File: config.mk
export PLATFORM = ihp-sg13g2
export DESIGN_NAME = rf_write_arbiter_flat
export DESIGN_NICKNAME = d
export VERILOG_FILES = /design/src/rtl/rf_write_arbiter_if.sv /design/src/rtl/rf_write_arbiter.sv /design/src/flat_wrapper.sv
export SDC_FILE = /design/constraint.sdc
export NUM_CORES = 1
export LEC_CHECK = 0
export ABC_AREA = 1
export BUFFER_PORTS_ARGS = -buffer_cell sg13g2_buf_2
export CAP_MARGIN = 20
export CORE_MARGIN = 35
export CORE_UTILIZATION = 35
export DETAILED_ROUTE_END_ITERATION = 10
export MAX_ROUTING_LAYER = Metal4
export PLACE_DENSITY = 0.63
export SLEW_MARGIN = 20
export SYNTH_ARGS = -nofsm -noshare
export SYNTH_HDL_FRONTEND = slang
export SYNTH_SLANG_ARGS = --single-unit
export TNS_END_PERCENT = 20
File: constraint.sdc
create_clock -name clk -period 1.46 [get_ports clk]
set_clock_uncertainty 0.2 [all_clocks]
set_input_delay 0.146 -clock clk [delete_from_list [all_inputs] [get_ports clk]]
set_output_delay 0.146 -clock clk [all_outputs]
set_load 0.02 [all_outputs]
File: src/rtl/rf_write_arbiter_if.sv
// Register-file write arbiter bus: the two producer request channels, the
// arbitrated register-file write port and the pending-write mask.
interface rf_write_arbiter_if;
    logic        a_valid;
    logic [4:0]  a_addr;
    logic [31:0] a_data;
    logic        a_ready;
    logic        b_valid;
    logic [4:0]  b_addr;
    logic [31:0] b_data;
    logic        b_ready;
    logic        rf_we;
    logic [4:0]  rf_waddr;
    logic [31:0] rf_wdata;
    logic        rf_src;
    logic [31:0] busy_mask;

    modport master (
        output a_valid, a_addr, a_data, b_valid, b_addr, b_data,
        input  a_ready, b_ready, rf_we, rf_waddr, rf_wdata, rf_src, busy_mask
    );

    modport slave (
        input  a_valid, a_addr, a_data, b_valid, b_addr, b_data,
        output a_ready, b_ready, rf_we, rf_waddr, rf_wdata, rf_src, busy_mask
    );
endinterface

File: src/rtl/rf_write_arbiter.sv
// Shares one register-file write port between the pipeline (A) and a buffered
// long-latency unit (B). RF_ARB_STARVE_GUARD_EN enables the B anti-starvation guard.
module rf_write_arbiter #(
    parameter int FIFO_DEPTH   = 2,
    parameter int STARVE_LIMIT = 4
) (
    input logic               clk,
    input logic               rst,
    rf_write_arbiter_if.slave arb
);
    localparam int AW = (FIFO_DEPTH > 1) ? $clog2(FIFO_DEPTH) : 1;
    localparam int CW = $clog2(FIFO_DEPTH + 1);

    if (FIFO_DEPTH < 2 || (FIFO_DEPTH & (FIFO_DEPTH - 1)) != 0) begin : g_bad_depth
        $error("FIFO_DEPTH must be a power of 2 and >= 2");
    end
    if (STARVE_LIMIT < 1) begin : g_bad_limit
        $error("STARVE_LIMIT must be >= 1");
    end

    logic [4:0]            addr_q [FIFO_DEPTH];
    logic [31:0]           data_q [FIFO_DEPTH];
    logic [FIFO_DEPTH-1:0] vld_q;
    logic [AW-1:0]         wr_ptr_q, wr_ptr_d, rd_ptr_q, rd_ptr_d;
    logic [CW-1:0]         cnt_q, cnt_d;

    logic        rf_we_q, rf_we_d, rf_src_q, rf_src_d;
    logic [4:0]  rf_waddr_q, rf_waddr_d;
    logic [31:0] rf_wdata_q, rf_wdata_d;
    logic [31:0] busy;

    logic empty, full, push, pop, force_b, grant_a, grant_b;

    assign empty = (cnt_q == '0);
    assign full  = (cnt_q == CW'(FIFO_DEPTH));

`ifdef RF_ARB_STARVE_GUARD_EN
    localparam int SW = $clog2(STARVE_LIMIT + 1);
    logic [SW-1:0] scnt_q, scnt_d;

    // Counts A grants that overtook a waiting B entry; saturates at the limit.
    assign force_b = (scnt_q == SW'(STARVE_LIMIT)) && !empty;

    always_comb begin
        scnt_d = scnt_q;
        if (grant_b || empty)
            scnt_d = '0;
        else if (grant_a && scnt_q != SW'(STARVE_LIMIT))
            scnt_d = scnt_q + 1'b1;
    end

    always_ff @(posedge clk or negedge rst) begin
        if (!rst) scnt_q <= '0;
        else      scnt_q <= scnt_d;
    end
`else
    assign force_b = 1'b0;
`endif

    assign arb.a_ready = rst && !force_b;
    assign arb.b_ready = rst && !full;

    assign grant_a = arb.a_valid && arb.a_ready;
    assign grant_b = rst && !grant_a && !empty;
    assign push    = arb.b_valid && arb.b_ready;
    assign pop     = grant_b;

    always_comb begin
        wr_ptr_d   = push ? wr_ptr_q + 1'b1 : wr_ptr_q;
        rd_ptr_d   = pop  ? rd_ptr_q + 1'b1 : rd_ptr_q;
        cnt_d      = cnt_q + CW'(push) - CW'(pop);
        rf_we_d    = 1'b0;
        rf_waddr_d = rf_waddr_q;
        rf_wdata_d = rf_wdata_q;
        rf_src_d   = rf_src_q;
        if (grant_a) begin
            rf_we_d    = (arb.a_addr != 5'd0);
            rf_waddr_d = arb.a_addr;
            rf_wdata_d = arb.a_data;
            rf_src_d   = 1'b0;
        end else if (grant_b) begin
            rf_we_d    = (addr_q[rd_ptr_q] != 5'd0);
            rf_waddr_d = addr_q[rd_ptr_q];
            rf_wdata_d = data_q[rd_ptr_q];
            rf_src_d   = 1'b1;
        end
    end

    // Push and pop never alias: a push needs a free slot, a pop needs a filled one.
    always_ff @(posedge clk or negedge rst) begin
        if (!rst) begin
            for (int i = 0; i < FIFO_DEPTH; i++) begin
                addr_q[i] <= '0;
                data_q[i] <= '0;
            end
            vld_q    <= '0;
            wr_ptr_q <= '0;
            rd_ptr_q <= '0;
            cnt_q    <= '0;
        end else begin
            if (push) begin
                addr_q[wr_ptr_q] <= arb.b_addr;
                data_q[wr_ptr_q] <= arb.b_data;
                vld_q[wr_ptr_q]  <= 1'b1;
            end
            if (pop)
                vld_q[rd_ptr_q] <= 1'b0;
            wr_ptr_q <= wr_ptr_d;
            rd_ptr_q <= rd_ptr_d;
            cnt_q    <= cnt_d;
        end
    end

    always_ff @(posedge clk or negedge rst) begin
        if (!rst) begin
            rf_we_q    <= 1'b0;
            rf_waddr_q <= '0;
            rf_wdata_q <= '0;
            rf_src_q   <= 1'b0;
        end else begin
            rf_we_q    <= rf_we_d;
            rf_waddr_q <= rf_waddr_d;
            rf_wdata_q <= rf_wdata_d;
            rf_src_q   <= rf_src_d;
        end
    end

    // r0 is never a hazard, so queued r0 writes do not mark it busy.
    always_comb begin
        busy = '0;
        for (int i = 0; i < FIFO_DEPTH; i++)
            if (vld_q[i] && addr_q[i] != 5'd0)
                busy[addr_q[i]] = 1'b1;
    end

    assign arb.busy_mask = busy;
    assign arb.rf_we     = rf_we_q;
    assign arb.rf_waddr  = rf_waddr_q;
    assign arb.rf_wdata  = rf_wdata_q;
    assign arb.rf_src    = rf_src_q;
endmodule

File: src/flat_wrapper.sv
// flat-port wrapper written by rule: the top's interface ports become plain ports
module rf_write_arbiter_flat 
#(
    parameter int FIFO_DEPTH   = 2,
    parameter int STARVE_LIMIT = 4
)
  (clk, rst, arb_a_valid, arb_a_addr, arb_a_data, arb_b_valid, arb_b_addr, arb_b_data, arb_a_ready, arb_b_ready, arb_rf_we, arb_rf_waddr, arb_rf_wdata, arb_rf_src, arb_busy_mask);
  rf_write_arbiter_if arb_i ();
  input logic clk;
  input logic rst;
  input wire logic [$bits(arb_i.a_valid)-1:0] arb_a_valid;
  input wire logic [$bits(arb_i.a_addr)-1:0] arb_a_addr;
  input wire logic [$bits(arb_i.a_data)-1:0] arb_a_data;
  input wire logic [$bits(arb_i.b_valid)-1:0] arb_b_valid;
  input wire logic [$bits(arb_i.b_addr)-1:0] arb_b_addr;
  input wire logic [$bits(arb_i.b_data)-1:0] arb_b_data;
  output wire logic [$bits(arb_i.a_ready)-1:0] arb_a_ready;
  output wire logic [$bits(arb_i.b_ready)-1:0] arb_b_ready;
  output wire logic [$bits(arb_i.rf_we)-1:0] arb_rf_we;
  output wire logic [$bits(arb_i.rf_waddr)-1:0] arb_rf_waddr;
  output wire logic [$bits(arb_i.rf_wdata)-1:0] arb_rf_wdata;
  output wire logic [$bits(arb_i.rf_src)-1:0] arb_rf_src;
  output wire logic [$bits(arb_i.busy_mask)-1:0] arb_busy_mask;
  assign arb_i.a_valid = arb_a_valid;
  assign arb_i.a_addr = arb_a_addr;
  assign arb_i.a_data = arb_a_data;
  assign arb_i.b_valid = arb_b_valid;
  assign arb_i.b_addr = arb_b_addr;
  assign arb_i.b_data = arb_b_data;
  assign arb_a_ready = arb_i.a_ready;
  assign arb_b_ready = arb_i.b_ready;
  assign arb_rf_we = arb_i.rf_we;
  assign arb_rf_waddr = arb_i.rf_waddr;
  assign arb_rf_wdata = arb_i.rf_wdata;
  assign arb_rf_src = arb_i.rf_src;
  assign arb_busy_mask = arb_i.busy_mask;
  rf_write_arbiter #(.FIFO_DEPTH(FIFO_DEPTH), .STARVE_LIMIT(STARVE_LIMIT)) u_core (.clk(clk), .rst(rst), .arb(arb_i));
endmodule
==> impl_results.md, run 1 <==
- Status: complete, but fails checks
- Failing checks: max-fanout violations, negative setup slack
- DR pass1 iterations: 4
- Dpl hpwl: 21,800 um
- Vias per cell: ~5.4
- CTS max path bufs: 3
- Initial core utilization: 0.362
- Length of routed wiring on Metal2: 15,900 um
- Startpoint Class: flip-flop
- Drt wl/cell: 25.9 um
- Worst Path Max Fanout: 5
- Chip width: 249 um
- Total length of routed wires: 29,400 um
- # DRC: 0
- DR top layer: Metal4
- Setup slack after layout: -0.0886 ns
- Tightest Pin Transition: 0.240 ns
- Metal4 wire length: 719 um
- Pin count of the biggest net entering global routing: 17
- Worst VDD drop: 10.7 mV
- Number of buffers inserted by port buffering: 149
- # IOs: 151
- Fin crit share: 1.06
- P&R area growth vs syn: 45.7%
- Setup CP Type: reg2out
- Mapped Cells: 764
- Die Y: 249 um
- Pwr Density: 995 mW/mm2
- CP required: about 1.1 ns
- # Taps: 0
- Rel. slew slack: 0.904
- Avg Cell Area, Syn: 14.8 um2
- Worst skew pair latency: roughly 0.37 ns
- Vias in the first global route: roughly 6,400
- Die area: 0.0622 mm2
- DP Worst Slack: about 0.067 ns
- Critical Path AT: between 1 and 1.5 ns
- TritonCTS clock tree: done
- Grt ovf: 0
- GPL Wtd Cong: 0.677
- Synth Register Bits: 119
- Max-fanout violation count: 1
- Root buf cell: buf_8
- Combinational power share: 0.288
- Core area: 0.0311 mm2
- Cts bufs inserted: 49
- Reg-to-Reg Start: u_core.cnt_q[0]$_DFF_PN0_
- CTS clk-pin slew, worst paths: 0.02 ns
- Metal3 wire len: 12,800 um
- Gr usage total: 0.0858
- Sw Ratio: 0.274
- Hold Path Class: in2async
- Achievable Freq: about 0.65 GHz
- FF-to-FF End: u_core.cnt_q[1]$_DFF_PN0_
- Mapped Nets: about 840
- Fin crit period: 1.55 ns
- Clock Sinks: 119
- Num rows: 46
- Fillers: 1,732
- Hold Slack: 0.0153 ns
- First-pass GRT wire length: 43,900 um
- Hold Violations, Final: 0
- Maxcap violations: 0
- CP Capture Type: primary output
- Post-route antenna net violation count: 0
- Final setup viols: 27
- DRT iter0 DRCs: 323
- H-tree depth: 5
- Ys Warns: 1
- Diode count: 0
- Leakage power: about 1100 nW
- Share of cells above drive strength 1: 0.266
- Count of cell types in the netlist: 26
- Post-synthesis cell area: 0.0113 mm2
- Vias: about 6,100
- Internal power: 0.0119 W
- Max Slew Vio Count: 0
- Seq pwr share: 0.435
- R2R depth: 7
- Clock share of power: 0.277
- Finished Core Util: 0.528
- Nets: 1,204
- RSZ-0062 raised after global routing: true
- Part of the Yosys area used for sequential elements: 0.517
- NetSw: 0.00448 W
- Initial antenna violation count: 0
- Reg2Reg Setup Slack: 0.06 ns
power by group through the flow:
stage               Combinational, W  Clock [W]  Sequential, W
CTS                          0.00463    0.00458        0.00710
global placement             0.00403          0        0.00706
finish                       0.00470    0.00453        0.00711
detailed placement           0.00408          0        0.00706
global route                 0.00524    0.00477        0.00724
floorplan                    0.00242          0        0.00721
cell families (layout without fill, tap and decap cells):
kind of cell | count (synthesis) | count (layout) | synth area share
flops | 119 | 119 | 0.517
xor+xnor | 4 | 4 | 0.00515
buf+inv | 152 | 521 | 0.106
simple gates | 269 | 269 | 0.194
compound gates | 219 | 219 | 0.177
other cells | 1 | 1 | 0.000644
critical path, cell delays in order, from the launching register on:
cell and delay [ns]:
dfrbpq_2 0.20, inv_4 0.04, buf_8 0.08, nor3_2 0.17, buf_1 0.13, nand2_2 0.04
o21ai_1 0.04, buf_2 0.13
cells in the final DEF (no fill, tap or decap), types with 3 or more instances in the layout:
cell type,Yosys,routed
buf_1,16,86
buf_16,0,17
nor2b_1,33,33
dfrbpq_1,119,106
a21oi_1,72,72
nand2b_1,7,7
buf_4,3,6
nand2_1,136,135
o21ai_1,145,145
nor2_1,45,42
nor2_2,1,4
dlygate4sd3_1,0,81
inv_1,98,93
buf_2,21,168
inv_2,1,8
xnor2_1,3,3
nand4_1,16,16
nand3_1,9,9
dfrbpq_2,0,13
nor3_2,2,9
inv_4,0,7
buf_8,13,54
nand2_2,11,12
metal layers:
metal	vias to the layer above	global-route usage
Metal1	3293	-
Metal2	2727	0.153
Metal3	103	0.0993
Metal4	0	0.00187
Metal5	-	-
worst max-delay path by stage:
| stage | from | endpoint | slack (ns) | cells after the start |
|---|---|---|---|---|
| 2_1_floorplan | u_core.cnt_q[0]$_DFF_PN0_ | u_core.addr_q[4]$_DFFE_PN0P_ | 0.27 | 9 |
| 3_3_place_gp | rst | u_core.data_q[26]$_DFFE_PN0P_ | 0.07 | 5 |
| 3_5_place_dp | rst | u_core.data_q[26]$_DFFE_PN0P_ | 0.07 | 5 |
| 4_1_cts | u_core.addr_q[6]$_DFFE_PN0P_ | arb_busy_mask[12] | -0.04 | 5 |
| 5_1_grt | u_core.addr_q[7]$_DFFE_PN0P_ | arb_busy_mask[29] | -0.17 | 7 |
| 6_report | u_core.addr_q[7]$_DFFE_PN0P_ | arb_busy_mask[29] | -0.09 | 7 |
registers in the layout, indices dropped and copies added, names as in the netlist, 2 cells and up:
| register | count |
|---|---|
| u_core.arb.rf_wdata | 32 |
| u_core.arb.rf_waddr | 5 |
| u_core.data_q | 64 |
| u_core.addr_q | 10 |
| u_core.cnt_q | 2 |
| u_core.vld_q | 2 |
synth_stat cells:
| library cell | count | share of area |
|---|---|---|
| nor2b_2 | 1 | 0.0011 |
| a21oi_1 | 72 | 0.058 |
| inv_2 | 1 | 0.00064 |
| a21oi_2 | 1 | 0.0013 |
| o21ai_1 | 145 | 0.12 |
| inv_1 | 98 | 0.047 |
| buf_8 | 13 | 0.027 |
| nor3_1 | 7 | 0.0056 |
| nor2b_1 | 33 | 0.027 |
| xor2_1 | 1 | 0.0013 |
| nand2_1 | 136 | 0.088 |
| nand4_1 | 16 | 0.015 |
| nor2_2 | 1 | 0.00097 |
| dfrbpq_1 | 119 | 0.52 |
| tielo | 1 | 0.00064 |
| buf_4 | 3 | 0.0039 |
| nor3_2 | 2 | 0.0029 |
| and3_1 | 1 | 0.0011 |
| buf_1 | 16 | 0.010 |
| a21o_1 | 1 | 0.0011 |
| nand2b_1 | 7 | 0.0056 |
| nand2_2 | 11 | 0.011 |
| buf_2 | 21 | 0.017 |
| nand3_1 | 9 | 0.0072 |
| xnor2_1 | 3 | 0.0039 |
| nor2_1 | 45 | 0.029 |
layout make-up:
cell class,count,area [um2],share of cell area
clock inverters,9,49.0,0.00298
flip-flops and latches,119,5850,0.356
clock buffers,49,1500,0.0916
repair buffers,364,4110,0.250
inverters,99,591,0.0360
tie cells,1,7.26,0.000442
multi-input cells,492,4300,0.262
timing repair:
action,CTS,global route
endpoints found under the hold margin,116,0
resized for setup,56,12
setup buffers,19,11
pin swaps,18,20
hold buffers,82,0
setup endpoints to repair,31,35
through the flow:
stage,cells,cell area [um2],setup TNS [ns],total power (W)
finish,1133,16400,-0.770,0.0163
CTS,1123,16300,-0.590,0.0163
global placement,964,13000,0,0.0111
floorplan,764,11300,0,0.00963
detailed placement,964,13000,0,0.0111
global route,1133,16400,-3.38,0.0172
No activity file was read; power rests on OpenSTA's default activity.
==> run 2, diff against run 1 <==
Settings changed: ABC_AREA 1 to default, PLACE_DENSITY 0.63 to default, SETUP_SLACK_MARGIN from default to 0.05.
==> run 2 against run 1 <==
Global-route usage decreased by 0.40 points. Via count is 14% lower. Register-to-register slack better by 0.07 ns. Sequential power increased by 2%. Highest routed layer unchanged. The flow still finishes with violations (max-fanout violations, negative setup slack). Core utilization down 1.5 points. Die area shrank 1.1%. Setup slack improved by 0.028 ns. Worst hold slack better by 0.057 ns. Critical path depth is 2 lower. Count of clock-buffer cells in the layout is the same. Largest power group unchanged.
==> impl_results.md, run 2 <==
- Status: complete, but fails checks (unchanged)
- Failing checks: max-fanout violations, negative setup slack (unchanged)
- CTS max path bufs: 3 (unchanged)
- Part of the Yosys area used for sequential elements: 0.525 (was 0.517)
- Diode count: 0 (unchanged)
- Achievable Freq: 0.658 GHz (was 0.646 GHz)
- Final setup viols: 23 (was 27)
- # Taps: 0 (unchanged)
- Synth area leader: dfrbpq_1 (unchanged)
- Die area: 0.0616 mm2 (was 0.0622 mm2)
- Clock Sinks: 119 (unchanged)
- First-pass GRT wire length: 41,100 um (was 43,900 um)
- DP Cell Count: 762 (was 964)
- Metal3 wire len: 13,000 um (was 12,800 um)
- Fin crit period: 1.52 ns (was 1.55 ns)
- Ranking of synthesized cells by area: dfrbpq_1 (52%), mux2_1 (18%), a21oi_1 (5.6%) (was dfrbpq_1 (52%), o21ai_1 (12%), nand2_1 (8.8%))
- CP Capture Type: primary output (unchanged)
- DRT iter0 DRCs: 236 (was 323)
- Max-fanout violation count: 1 (unchanged)
- Metal4 wire length: 580 um (was 719 um)
- CTS clk-pin slew, worst paths: 0.02 ns (about the same)
- Pin count of the biggest net entering global routing: 17 (unchanged)
- Synth Flop Type: dfrbpq_1 (unchanged)
- Setup CP Type: reg2out (unchanged)
- Length of routed wiring on Metal2: 14,600 um (was 15,900 um)
- RSZ-0062 raised after global routing: true (unchanged)
- Vias: 5,273 (was 6,123)
- Leakage power: 1100 nW (was 1060 nW)
- CP required: 1.11 ns (about the same)
- Root buf cell: buf_8 (unchanged)
- GPL Wtd Cong: 0.707 (was 0.677)
- Setup TNS: -0.550 ns (was -0.770 ns)
- Count of cell types in the netlist: 30 (was 26)
- Commonest non-fill, non-tap cells in the layout: buf_2 (171), mux2_1 (113), dfrbpq_1 (107) (was buf_2 (168), o21ai_1 (145), nand2_1 (135))
- Cts bufs inserted: 49 (unchanged)
- Finished Core Util: 0.513 (was 0.528)
- Rel. slew slack: 0.908 (was 0.904)
- H-tree depth: 5 (unchanged)
- DR pass1 iterations: 4 (unchanged)
- TritonCTS clock tree: done (unchanged)
- Max Slew Vio Count: 0 (unchanged)
- Share of cells above drive strength 1: 0.297 (was 0.266)
- # IOs: 151 (unchanged)
- Initial core utilization: 0.359 (was 0.362)
- Number of buffers inserted by port buffering: 149 (unchanged)
- Total length of routed wires: 28,200 um (was 29,400 um)
- Setup slack after layout: -0.0609 ns (was -0.0886 ns)
- Vias in the first global route: 5,651 (was 6,400)
- Post-synthesis cell area: 0.0111 mm2 (was 0.0113 mm2)
- Top reg by flops: u_core.data_q (unchanged)
- Avg Cell Area, Syn: 19.3 um2 (was 14.8 um2)
- Gr usage total: 0.0818 (was 0.0858)
- Drt wl/cell: 30.4 um (was 25.9 um)
- Pwr Density: 1050 mW/mm2 (was 995 mW/mm2)
- Post-route antenna net violation count: 0 (unchanged)
- Critical Path AT: 1.17 ns (was 1.20 ns)
- Nets: 999 (was 1,204)
- Num rows: 46 (unchanged)
- Top cells by count, synth: dfrbpq_1 (119), mux2_1 (113), a21oi_1 (69) (was o21ai_1 (145), nand2_1 (136), dfrbpq_1 (119))
- Worst Path Max Fanout: 5 (unchanged)
- Hold Path Class: in2async (unchanged)
- # DRC: 0 (unchanged)
- Worst skew pair latency: 0.36 ns (was 0.37 ns)
- Ys Warns: 1 (unchanged)
- Largest register FFs: 64 (unchanged)
- Hold Violations, Final: 0 (unchanged)
- Startpoint Class: flip-flop (unchanged)
- Tightest Pin Transition: 0.230 ns (was 0.240 ns)
- Vias per cell: 5.68 (was 5.40)
- Register area: 0.00585 mm2 (about the same)
- Core area: 0.0310 mm2 (was 0.0311 mm2)
- Final Cell Area: 0.0159 mm2 (was 0.0164 mm2)
- Synth Register Bits: 119 (unchanged)
- Grt ovf: 0 (unchanged)
- Area after DPL: 0.0126 mm2 (was 0.0130 mm2)
- Mapped Nets: 655 (was 842)
- Most frequent cell after synthesis: dfrbpq_1 (was o21ai_1)
- Die Y: 248 um (was 249 um)
- P&R area growth vs syn: 43.0% (was 45.7%)
- Most common cell after layout, fill and taps aside: buf_2 (unchanged)
- Mapped Cells: 577 (was 764)
- Maxcap violations: 0 (unchanged)
- Finished Layout Cells: 928 (was 1,133)
- Fin crit share: 1.04 (was 1.06)
- Initial antenna violation count: 0 (unchanged)
- Area of the multi-input gates: 0.00462 mm2 (was 0.00430 mm2)
- Fillers: 1,660 (was 1,732)
- Dpl hpwl: 21,200 um (was 21,800 um)
- Top cell type's share of synthesized area: 0.525 (was 0.517)
- Worst VDD drop: 15.0 mV (was 10.7 mV)
- Chip width: 248 um (was 249 um)
- Hold Slack: 0.0725 ns (was 0.0153 ns)
-- run 2: worst paths after layout --
path | start | endpoint | slack, ns | cells after the start
hold / removal | rst | u_core.cnt_q[0]$_DFF_PN0_ | 0.07 | 2
hold reg to reg | u_core.wr_ptr_q$_DFFE_PN0P_ | u_core.wr_ptr_q$_DFFE_PN0P_ | 0.09 | 1
max in group asynchronous | rst | u_core.arb.rf_waddr[0]$_DFFE_PN0P_ | 0.56 | 4
setup / recovery | u_core.addr_q[5]$_DFFE_PN0P_ | arb_busy_mask[8] | -0.06 | 5
min in group clk | u_core.wr_ptr_q$_DFFE_PN0P_ | u_core.wr_ptr_q$_DFFE_PN0P_ | 0.09 | 1
setup reg to reg | u_core.cnt_q[0]$_DFF_PN0_ | u_core.arb.rf_wdata[24]$_DFFE_PN0P_ | 0.13 | 6
-- run 2: power breakdown --
part           switching, W  total (W)  internal (W)
sequential         0.000628    0.00727       0.00665
clock               0.00127    0.00453       0.00326
combinational       0.00234    0.00494       0.00260
-- run 2: routing by layer --
metal | GRT usage | part of all wire
Metal4 | 0.000139 | 0.021
Metal2 | 0.141 | 0.52
Metal5 | - | 0
Metal3 | 0.0995 | 0.46
-- run 2: per-stage QoR --
stage / worst slack [ns] / power [W]
finish: -0.0609 / 0.0167
global route: -0.133 / 0.0175
CTS: -0.0505 / 0.0167
detailed placement: 0.111 / 0.0116
global placement: 0.132 / 0.0116
floorplan: 0.224 / 0.0101
-- run 2: cells by family (layout without fill, tap and decap cells) --
| logic type | after synthesis | in the layout | share of synthesized area |
|---|---|---|---|
| other | 1 | 1 | 0.000653 |
| AO/OA/AOI/OAI | 115 | 115 | 0.0955 |
| multiplexers | 113 | 113 | 0.185 |
| AND/OR/NAND/NOR | 168 | 168 | 0.127 |
| buffers and inverters | 59 | 410 | 0.0647 |
| XOR/XNOR | 2 | 2 | 0.00261 |
| flip-flops | 119 | 119 | 0.525 |
-- run 2: cell type report --
class	instances	share of cell area
flip-flops and latches	119	0.368
multi-input cells	398	0.291
repair buffers	342	0.239
clock buffers	49	0.0947
inverters	10	0.00377
clock inverters	9	0.00308
tie cells	1	0.000457
-- run 2: timing repair --
| item | CTS | global route |
|---|---|---|
| endpoints found under the hold margin | 123 | 0 |
| hold buffers | 82 | 0 |
| setup buffers | 21 | 5 |
| pin swaps | 20 | 6 |
| gates resized for setup | 43 | 7 |
| setup endpoints to repair | 31 | 34 |
-- run 2: worst max-delay path, stage by stage, from the launching register on --
cell      delay (ns)
dfrbpq_2        0.18
nand2b_1        0.10
or3_1           0.20
buf_8           0.10
o21ai_1         0.10
buf_2           0.13
